## src/rtl/uart_pkg.sv

```systemverilog
// rtl/uart_pkg.sv - shared UART constants and state encoding
//
// Purpose : shared between the transmitter and the receiver side. Holds the
//           default clock/bit-rate values, the frame bit counts and the
//           transmit state encoding.
// Ports   : none (package)
// Config  : UART_TX_PARITY_EN adds ST_PARITY and one parity bit per frame.

package uart_pkg;

   localparam int DEFAULT_CLK_SORC  = 50_000_000;
   localparam int DEFAULT_BUAD_RATE = 115_200;

   localparam int START_BITS = 1;
   localparam int DATA_BITS  = 8;
   localparam int STOP_BITS  = 1;
`ifdef UART_TX_PARITY_EN
   localparam int PARITY_BITS = 1;
`else
   localparam int PARITY_BITS = 0;
`endif
   localparam int FRAME_BITS = START_BITS + DATA_BITS + PARITY_BITS + STOP_BITS;

   typedef enum logic [2:0] {
      ST_IDLE   = 3'd0,
      ST_START  = 3'd1,
      ST_DATA   = 3'd2,
`ifdef UART_TX_PARITY_EN
      ST_PARITY = 3'd3,
`endif
      ST_STOP   = 3'd4
   } uart_state_t;

endpackage

```

## src/rtl/uart_baud_gen.sv

```systemverilog
// rtl/uart_baud_gen.sv - bit-period counter producing one tick per bit
//
// Purpose : counts 0..CLKS_PER_BIT-1 while a frame runs and pulses tick on the
//           last cycle of each bit period. restart zeroes the count so the
//           first bit period starts on the cycle after an accept.
// Ports   : clk_50m  in   clock, rising edge
//           rst_n    in   asynchronous active-low reset
//           run      in   frame in progress; count held at 0 when low
//           restart  in   byte accepted this cycle; count restarts at 0
//           tick     out  last cycle of the current bit period
//           bit_cnt  out  current position inside the bit period

module uart_baud_gen #(
   parameter  int CLKS_PER_BIT = 434,
   localparam int CNT_W        = $clog2(CLKS_PER_BIT)
) (
   input  logic             clk_50m,
   input  logic             rst_n,
   input  logic             run,
   input  logic             restart,
   output logic             tick,
   output logic [CNT_W-1:0] bit_cnt
);

   localparam logic [CNT_W-1:0] LAST_CNT = CNT_W'(CLKS_PER_BIT - 1);

   assign tick = run && (bit_cnt == LAST_CNT);

   always_ff @(posedge clk_50m or negedge rst_n) begin
      if (!rst_n) begin
         bit_cnt <= '0;
      end else if (restart || !run || bit_cnt == LAST_CNT) begin
         bit_cnt <= '0;
      end else begin
         bit_cnt <= bit_cnt + 1'b1;
      end
   end

endmodule

```

## src/rtl/uart_transmitter.sv

```systemverilog
// rtl/uart_transmitter.sv - 8N1 UART transmitter with valid/ready byte input
//
// Purpose : serialises one byte per frame, LSB first, start bit low, stop bit
//           high. A byte is taken when valid and ready are both high.
// Ports   : clk_50m  in   clock, rising edge
//           rst_n    in   asynchronous active-low reset, abandons any frame
//           data     in   byte to send, sampled on accept
//           valid    in   data holds a byte to send
//           ready    out  idle, a byte can be accepted this cycle
//           tx       out  registered serial line, idle high
//           busy     out  frame in progress (inverse of ready)
//           done     out  one-cycle pulse on the last cycle of the stop bit
// Config  : define UART_TX_PARITY_EN for an even-parity bit before the stop bit.

module uart_transmitter
   import uart_pkg::*;
#(
   parameter int CLK_SORC     = DEFAULT_CLK_SORC,
   parameter int BUAD_RATE    = DEFAULT_BUAD_RATE,
   parameter int CLKS_PER_BIT = CLK_SORC / BUAD_RATE
) (
   input  logic       clk_50m,
   input  logic       rst_n,
   input  logic [7:0] data,
   input  logic       valid,
   output logic       ready,
   output logic       tx,
   output logic       busy,
   output logic       done
);

   localparam int CNT_W = $clog2(CLKS_PER_BIT);
   // done is registered, so it is raised one cycle before the stop-bit tick
   localparam logic [CNT_W-1:0] DONE_CNT = CNT_W'(CLKS_PER_BIT - 2);

   uart_state_t      state;
   logic [7:0]       shreg;
   logic [2:0]       bit_idx;
   logic             tick;
   logic [CNT_W-1:0] bit_cnt;
   logic             accept;
`ifdef UART_TX_PARITY_EN
   logic             parity;
`endif

   assign accept = valid && ready;
   assign busy   = ~ready;

   uart_baud_gen #(
      .CLKS_PER_BIT (CLKS_PER_BIT)
   ) u_baud_gen (
      .clk_50m (clk_50m),
      .rst_n   (rst_n),
      .run     (state != ST_IDLE),
      .restart (accept),
      .tick    (tick),
      .bit_cnt (bit_cnt)
   );

   always_ff @(posedge clk_50m or negedge rst_n) begin
      if (!rst_n) begin
         state   <= ST_IDLE;
         tx      <= 1'b1;
         ready   <= 1'b1;
         done    <= 1'b0;
         shreg   <= '0;
         bit_idx <= '0;
`ifdef UART_TX_PARITY_EN
         parity  <= 1'b0;
`endif
      end else begin
         done <= 1'b0;
         case (state)
            ST_IDLE: begin
               if (accept) begin
                  shreg   <= data;
                  bit_idx <= '0;
                  tx      <= 1'b0;
                  ready   <= 1'b0;
                  state   <= ST_START;
`ifdef UART_TX_PARITY_EN
                  parity  <= ^data;
`endif
               end
            end
            ST_START: begin
               if (tick) begin
                  tx    <= shreg[0];
                  shreg <= shreg >> 1;
                  state <= ST_DATA;
               end
            end
            ST_DATA: begin
               // bit_idx names the data bit currently on the line
               if (tick) begin
                  if (bit_idx == 3'd7) begin
                     bit_idx <= '0;
`ifdef UART_TX_PARITY_EN
                     tx      <= parity;
                     state   <= ST_PARITY;
`else
                     tx      <= 1'b1;
                     state   <= ST_STOP;
`endif
                  end else begin
                     tx      <= shreg[0];
                     shreg   <= shreg >> 1;
                     bit_idx <= bit_idx + 3'd1;
                  end
               end
            end
`ifdef UART_TX_PARITY_EN
            ST_PARITY: begin
               if (tick) begin
                  tx    <= 1'b1;
                  state <= ST_STOP;
               end
            end
`endif
            ST_STOP: begin
               if (bit_cnt == DONE_CNT) begin
                  done <= 1'b1;
               end
               if (tick) begin
                  ready <= 1'b1;
                  state <= ST_IDLE;
               end
            end
            default: begin
               tx    <= 1'b1;
               ready <= 1'b1;
               state <= ST_IDLE;
            end
         endcase
      end
   end

endmodule

```

## config.mk

```make
export PLATFORM = asap7
export DESIGN_NAME = uart_transmitter
export DESIGN_NICKNAME = d
export VERILOG_FILES = /design/src/rtl/uart_pkg.sv /design/src/rtl/uart_baud_gen.sv /design/src/rtl/uart_transmitter.sv
export SDC_FILE = /design/constraint.sdc
export NUM_CORES = 1
export LEC_CHECK = 0
export ABC_AREA = 1
export BUFFER_PORTS_ARGS = -buffer_cell BUFx2_ASAP7_75t_R
export CAP_MARGIN = 30
export CORE_MARGIN = 1
export CORE_UTILIZATION = 61
export CORNER = BC
export CTS_CLUSTER_SIZE = 12
export DETAILED_ROUTE_END_ITERATION = 8
export HOLD_SLACK_MARGIN = 5.0
export PLACE_DENSITY_LB_ADDON = 0.25
export SYNTH_ARGS = -nofsm -noshare
export SYNTH_HDL_FRONTEND = slang
export SYNTH_SLANG_ARGS = --single-unit
export TNS_END_PERCENT = 30
```

## constraint.sdc

```tcl
# times in ps, capacitances in fF
create_clock -name clk_50m -period 410 [get_ports clk_50m]
set_input_delay 82 -clock clk_50m [delete_from_list [all_inputs] [get_ports clk_50m]]
set_output_delay 82 -clock clk_50m [all_outputs]
set_load 1 [all_outputs]
```

==> reports/results.txt, run 1 <==
row count = 23
PwrDens = 4110 nW/um2
fin crit share = 58.6%
gpl congestion = 0.489
PortBufs = 14
final instance area = 27.7 um2
latest clock arrival within the worst-skew pair = 37 ps
RSZ-0062 raised after global routing = no
overall routing resource usage = 6.98%
actual slew at the worst max-slew pin = 93.8 ps
final hold viol count = 0
WL final = 358 um
area occupied by multi-input gates = 12.6 um2
synthesized flop and latch total = 26
count leader, synth = NOR2x1
TritonCTS Sinks = 26
Synth area leader = DFFASRHQNx1
Syn Area/Cell = 0.132 um2
synth top area cells = DFFASRHQNx1 (40%), NOR2x1 (13%), AOI21x1 (7.1%)
layout cell share with drive strength beyond 1 = 17.0%
ys async rst share = 100%
Final HPWL DP = 287 um
Worst Path Buf+Inv = 1
via total after detailed routing = 1,525
area grow syn2layout = 12.7%
Reg area = 9.86 um2
cts hold-fix bufs = 0
die area = 69.7 um2
Crit-path slowest cell = DFFASRHQNx1
most frequent cells after synthesis = NOR2x1 (37), INVx1 (29), DFFASRHQNx1 (26), NAND2x1 (17), AOI21x1 (15)
starting density of the core = 62.7%
synth warn = 1
antenna-violating nets left = 0
post_cts resized = 0
Max stage delay on crit path = 66 ps
Hold WS = 40.2 ps
Final Power = 0.114 mW
Avg WL per Cell = 1.33 um
GRT overflow = 0
CTS tree = built
Clock Path Buffers = 2
Critical Path Start Type = register
sequential element share of the synthesized area = 40.1%
outcome = finished, final reports clean
worst hold path type = register to register
Cell variety after synth = 26
CTS Buf Count = 3
endpoint class of the critical path = register
max frequency = 4.16 GHz
DRC violations left = 0
Fill cells = 210
CTS Root Cell = BUFx2
Worst Skew = 3.72 ps
cell chain of the critical path = NAND2x2 > NOR2x2 > INVx4 > OAI21x1 > NAND3x2 > NOR2x1 > NOR2x1
Pins Over Slew Limit = 0
WP data arrival = 264 ps
number of diodes = 0
Vias per Instance = 5.65
Nets = 236
Synth Instances = 186
Die Y-Extent = 8.35 um
initial DRC count = 20
Slew HR = 70.7%
htree depth = 1
cell mode on critical path = NOR2x1
Leakage = 13.6 nW
Post-CTS Setup Bufs = 0
pin count of the biggest net entering global routing = 27
Crit Path Category = register to register
Yosys top cell area share = 40.1%
Detailed Routing Iterations Pass 1 = 3
Cell Area, Synth = 24.6 um2
min Tclk post-route = 240 ps
maximum VDD drop = 1840 uV
top-level I/O count = 15
final core utilization = 70.7%
vias in the first global route = 1,499
Placeable Area = 39.2 um2
die span in x = 8.35 um
TNS Setup = 0 ps
top_reg_cell synth = DFFASRHQNx1
Placed Area = 27.4 um2
first-pass GRT wire length = 631 um
Setup-failing EPs final = 0
Max-cap violations = 0
Largest delay share family, worst path = simple AND/OR/NAND/NOR gates
Clock transition at path regs = 33 ps
critical path fanouts, max = 10
Critical Path RT = 434 ps
-- per-stage QoR --
| stage | cells | worst slack (ps) |
|---|---|---|
| final | 270 | 170 |
| after global routing | 270 | 161 |
| after CTS | 270 | 171 |
| after detailed placement | 266 | 177 |
| after global placement | 266 | 182 |
| after floorplan | 211 | 216 |
-- logic make-up (layout without fill, tap and decap cells) --
logic type / count (synthesis) / after routing / share of synthesized area, %
simple gates: 82 / 82 / 33.4
compound gates: 39 / 39 / 17.2
buf+inv: 37 / 50 / 8.48
flops: 26 / 26 / 40.1
other cells: 1 / 26 / 0.178
xor+xnor: 1 / 1 / 0.652
-- final timing paths --
| check | start | endpoint | slack (ps) | depth (start not counted) |
|---|---|---|---|---|
| hold reg to reg | bit_idx[2] | bit_idx[2] | 40 | 1 |
| max in group asynchronous | rst_n | ready | 318 | 1 |
| setup / recovery | state[0] | shreg[7] | 170 | 7 |
| hold / removal | bit_idx[2] | bit_idx[2] | 40 | 1 |
| min in group asynchronous | rst_n | state[1] | 52 | 1 |
| setup reg to reg | state[0] | shreg[7] | 170 | 7 |
-- cell usage in the layout (no fill, tap or decap), drive strengths merged --
cell       instances
AND2               5
AND3               7
AND5               1
AO21              10
AOI21             15
BUF               17
DFFASRHQN         26
INV               33
NAND2             20
NAND3              5
NOR2              40
NOR3               2
OA21               3
OAI21             10
OAI22              1
OR2                1
OR4                1
TIEHI             26
XOR2               1
-- layout make-up --
| class | instances | area share, % |
|---|---|---|
| Tie cell | 26 | 4.10 |
| Multi-Input combinational cell | 122 | 45.5 |
| Tap cell | 46 | 4.84 |
| Clock buffer | 3 | 0.789 |
| Sequential cell | 26 | 35.5 |
| Inverter | 32 | 5.31 |
| Timing Repair Buffer | 14 | 3.68 |
| Clock inverter | 1 | 0.263 |
-- power breakdown --
group	internal (mW)	switching (mW)
registers	0.0593	0.00152
clock network	0.0116	0.0296
logic	0.00435	0.00761
total	0.0752	0.0387
-- flip-flops by register name, summed over array words and instances (netlist names) --
signal	flops
u_baud_gen.bit_cnt	9
shreg	8
bit_idx	3
state	3
done	1
ready	1
tx	1
-- routing by layer --
layer  track usage (%)  up-vias  routed length, um
M2                15.2      823                128
M4                1.45        8                 29
M7                   0        -                  0
M5                1.59        0                 10
M6                   0        0                  0
M3                15.5       67                190
M1                   -      627                  -
(Power assumes the default switching activity.)
==> inputs of run 2 (changes only) <==
--- a/config.mk
+++ b/config.mk
@@ -9,7 +9,7 @@
 export BUFFER_PORTS_ARGS = -buffer_cell BUFx2_ASAP7_75t_R
 export CAP_MARGIN = 30
 export CORE_MARGIN = 1
-export CORE_UTILIZATION = 61
+export CORE_UTILIZATION = 54
 export CORNER = BC
 export CTS_CLUSTER_SIZE = 12
 export DETAILED_ROUTE_END_ITERATION = 8
==> constraint.sdc (replaced) <==
# times in ps, capacitances in fF
create_clock -name clk_50m -period 196 [get_ports clk_50m]
set_input_delay 39.2 -clock clk_50m [delete_from_list [all_inputs] [get_ports clk_50m]]
set_output_delay 39.2 -clock clk_50m [all_outputs]
set_load 1 [all_outputs]
==> run 2 against run 1 <==
Compared with the run above:
- global-route usage down 0.31 points
- clock skew down 0.17 ps
- critical path depth is 1 higher
- combinational power rose by 150%
- register-to-register slack worse by 160 ps
- die area up 9.8%
- wire length rose by 7.5%
- power increased by 130%
- final cell count increased by 6.3%
- clock-buffer cell count up 1
- sequential power up 110%
==> reports/results.txt, run 2 (synthesis gave the netlist of run 1 again) <==
outcome = finished, final reports clean (unchanged)
fin crit share = 96.4% (was 58.6%)
Slew HR = 80.3% (was 70.7%)
Worst Skew = 3.55 ps (was 3.72 ps)
Clock transition at path regs = 32 ps (was 33 ps)
Detailed Routing Iterations Pass 1 = 2 (was 3)
Placeable Area = 43.4 um2 (was 39.2 um2)
Top Registers = u_baud_gen.bit_cnt x9, shreg x8 (unchanged)
endpoint class of the critical path = register (unchanged)
CTS Buf Count = 3 (unchanged)
htree depth = 1 (unchanged)
pin count of the biggest net entering global routing = 19 (was 27)
actual slew at the worst max-slew pin = 62.9 ps (was 93.8 ps)
max reg flops = 9 (unchanged)
maximum VDD drop = 2660 uV (was 1840 uV)
Final Worst Setup Slack = 7.05 ps (was 170 ps)
overall routing resource usage = 6.66% (was 6.98%)
vias in the first global route = 1,549 (was 1,499)
first-pass GRT wire length = 665 um (was 631 um)
Max-cap violations = 0 (unchanged)
Final HPWL DP = 302 um (was 287 um)
Most flops, register = u_baud_gen.bit_cnt (unchanged)
final hold viol count = 0 (unchanged)
RSZ-0062 raised after global routing = no (unchanged)
Die Y-Extent = 8.75 um (was 8.35 um)
number of diodes = 0 (unchanged)
row count = 24 (was 23)
Reg2Reg Capture Point = shreg[0] (was shreg[7])
WP data arrival = 216 ps (was 264 ps)
Vias per Instance = 5.60 (was 5.65)
Avg WL per Cell = 1.34 um (was 1.33 um)
CTS Root Cell = BUFx2 (unchanged)
placed cells = 278 (was 266)
Leakage = 16.2 nW (was 13.6 nW)
Setup-failing EPs final = 0 (unchanged)
RR Startpoint = state[1] (was state[0])
die area = 76.5 um2 (was 69.7 um2)
gpl congestion = 0.547 (was 0.489)
min Tclk post-route = 189 ps (was 240 ps)
antenna-violating nets left = 0 (unchanged)
Critical Path Start Type = register (unchanged)
commonest non-fill, non-tap cell in the layout = NOR2x1 (unchanged)
PwrDens = 8840 nW/um2 (was 4110 nW/um2)
Clock Path Buffers = 2 (unchanged)
TritonCTS Sinks = 26 (unchanged)
R2R setup slack = 7 ps (was 170 ps)
reg2reg path depth = 8 (was 7)
latest clock arrival within the worst-skew pair = 37 ps (about the same)
TNS Setup = 0 ps (unchanged)
fin cells = 287 (was 270)
via total after detailed routing = 1,608 (was 1,525)
layout cell share with drive strength beyond 1 = 22.6% (was 17.0%)
max frequency = 5.29 GHz (was 4.16 GHz)
WL final = 385 um (was 358 um)
Critical Path RT = 223 ps (was 434 ps)
worst hold path type = input pin to async pin (was register to register)
area grow syn2layout = 19.7% (was 12.7%)
worst slack, placed = 2.92 ps (was 177 ps)
Pins Over Slew Limit = 0 (unchanged)
Hold WS = 14.0 ps (was 40.2 ps)
die span in x = 8.75 um (was 8.35 um)
starting density of the core = 56.7% (was 62.7%)
PortBufs = 14 (unchanged)
top-level I/O count = 15 (unchanged)
Crit Path Category = register to register (unchanged)
CTS tree = built (unchanged)
commonest non-fill, non-tap cells in the layout = NOR2x1 (36), INVx1 (29), DFFASRHQNx1 (26), TIEHIx1 (26), BUFx2 (18) (was NOR2x1 (37), INVx1 (29), DFFASRHQNx1 (26), TIEHIx1 (26))
initial DRC count = 18 (was 20)
GRT overflow = 0 (unchanged)
DRC violations left = 0 (unchanged)
critical path fanouts, max = 8 (was 10)
Nets = 251 (was 236)
run 2: changes by cell type in the layout (fill, tap and decap cells not counted), sizes merged:
| cell | delta |
|---|---|
| BUF | +16 |
| INV | -1 |
run 2: per-stage QoR:
step	utilization, %	instance area (um2)	power, mW
global placement	65.4	28.4	0.158
finish	67.9	29.5	0.260
detailed placement	65.4	28.4	0.159
floorplan	-	25.7	0.147
global route	67.9	29.5	0.268
CTS	66.7	28.9	0.262
run 2: cell type report:
cell class / instances / area (um2)
sequential: 26 / 9.86
tap: 48 / 1.40
clock buffer: 4 / 0.394
multi-input combinational: 122 / 12.7
inverter: 32 / 1.47
timing repair buffer: 29 / 2.52
tie: 26 / 1.14
fill: 255 / 13.9
run 2: how the worst max path moves through the flow:
stage          slack [ps]       end                  start
2_1_floorplan           2  shreg[0]               state[0]
3_3_place_gp            5        tx               state[2]
3_5_place_dp            3        tx               state[2]
4_1_cts                 2  shreg[0]  u_baud_gen.bit_cnt[6]
5_1_grt                 1        tx               state[2]
6_report                7  shreg[0]               state[1]
run 2: layer usage:
metal | track usage (%) | vias to the layer above | share of wire [%] | wire length [um]
M4 | 1.61 | 12 | 6.5 | 25
M3 | 13.7 | 62 | 51 | 195
M1 | - | 657 | - | -
M6 | 0 | 0 | 0 | 0
M5 | 1.96 | 0 | 2.9 | 11
M7 | 0 | - | 0 | 0
M2 | 15.0 | 877 | 40 | 153
run 2: critical path, cell delays in order, from the launching register on:
cell         delay [ps]
DFFASRHQNx1          44
BUFx3                21
INVx2                10
NOR2x1               11
OA21x2               20
INVx1                18
NAND3x2              29
NOR2x1               14
NOR2x1                9
run 2: repair_timing:
item / 4_1_cts / 5_1_grt
hold endpoints to repair: 7 / 0
setup endpoints to repair: 2 / 13
pin swaps: 0 / 2
setup buffers: 1 / 3
hold buffers: 1 / 0
gates resized for setup: 0 / 2
gates cloned: 0 / 0
run 2: power by group:
group | internal, mW | total [mW] | switching, mW | leakage (nW)
Sequential | 0.124 | 0.126 | 0.00163 | 2.76
Clock | 0.0441 | 0.105 | 0.0610 | 0.283
Combinational | 0.0115 | 0.0296 | 0.0181 | 13.2
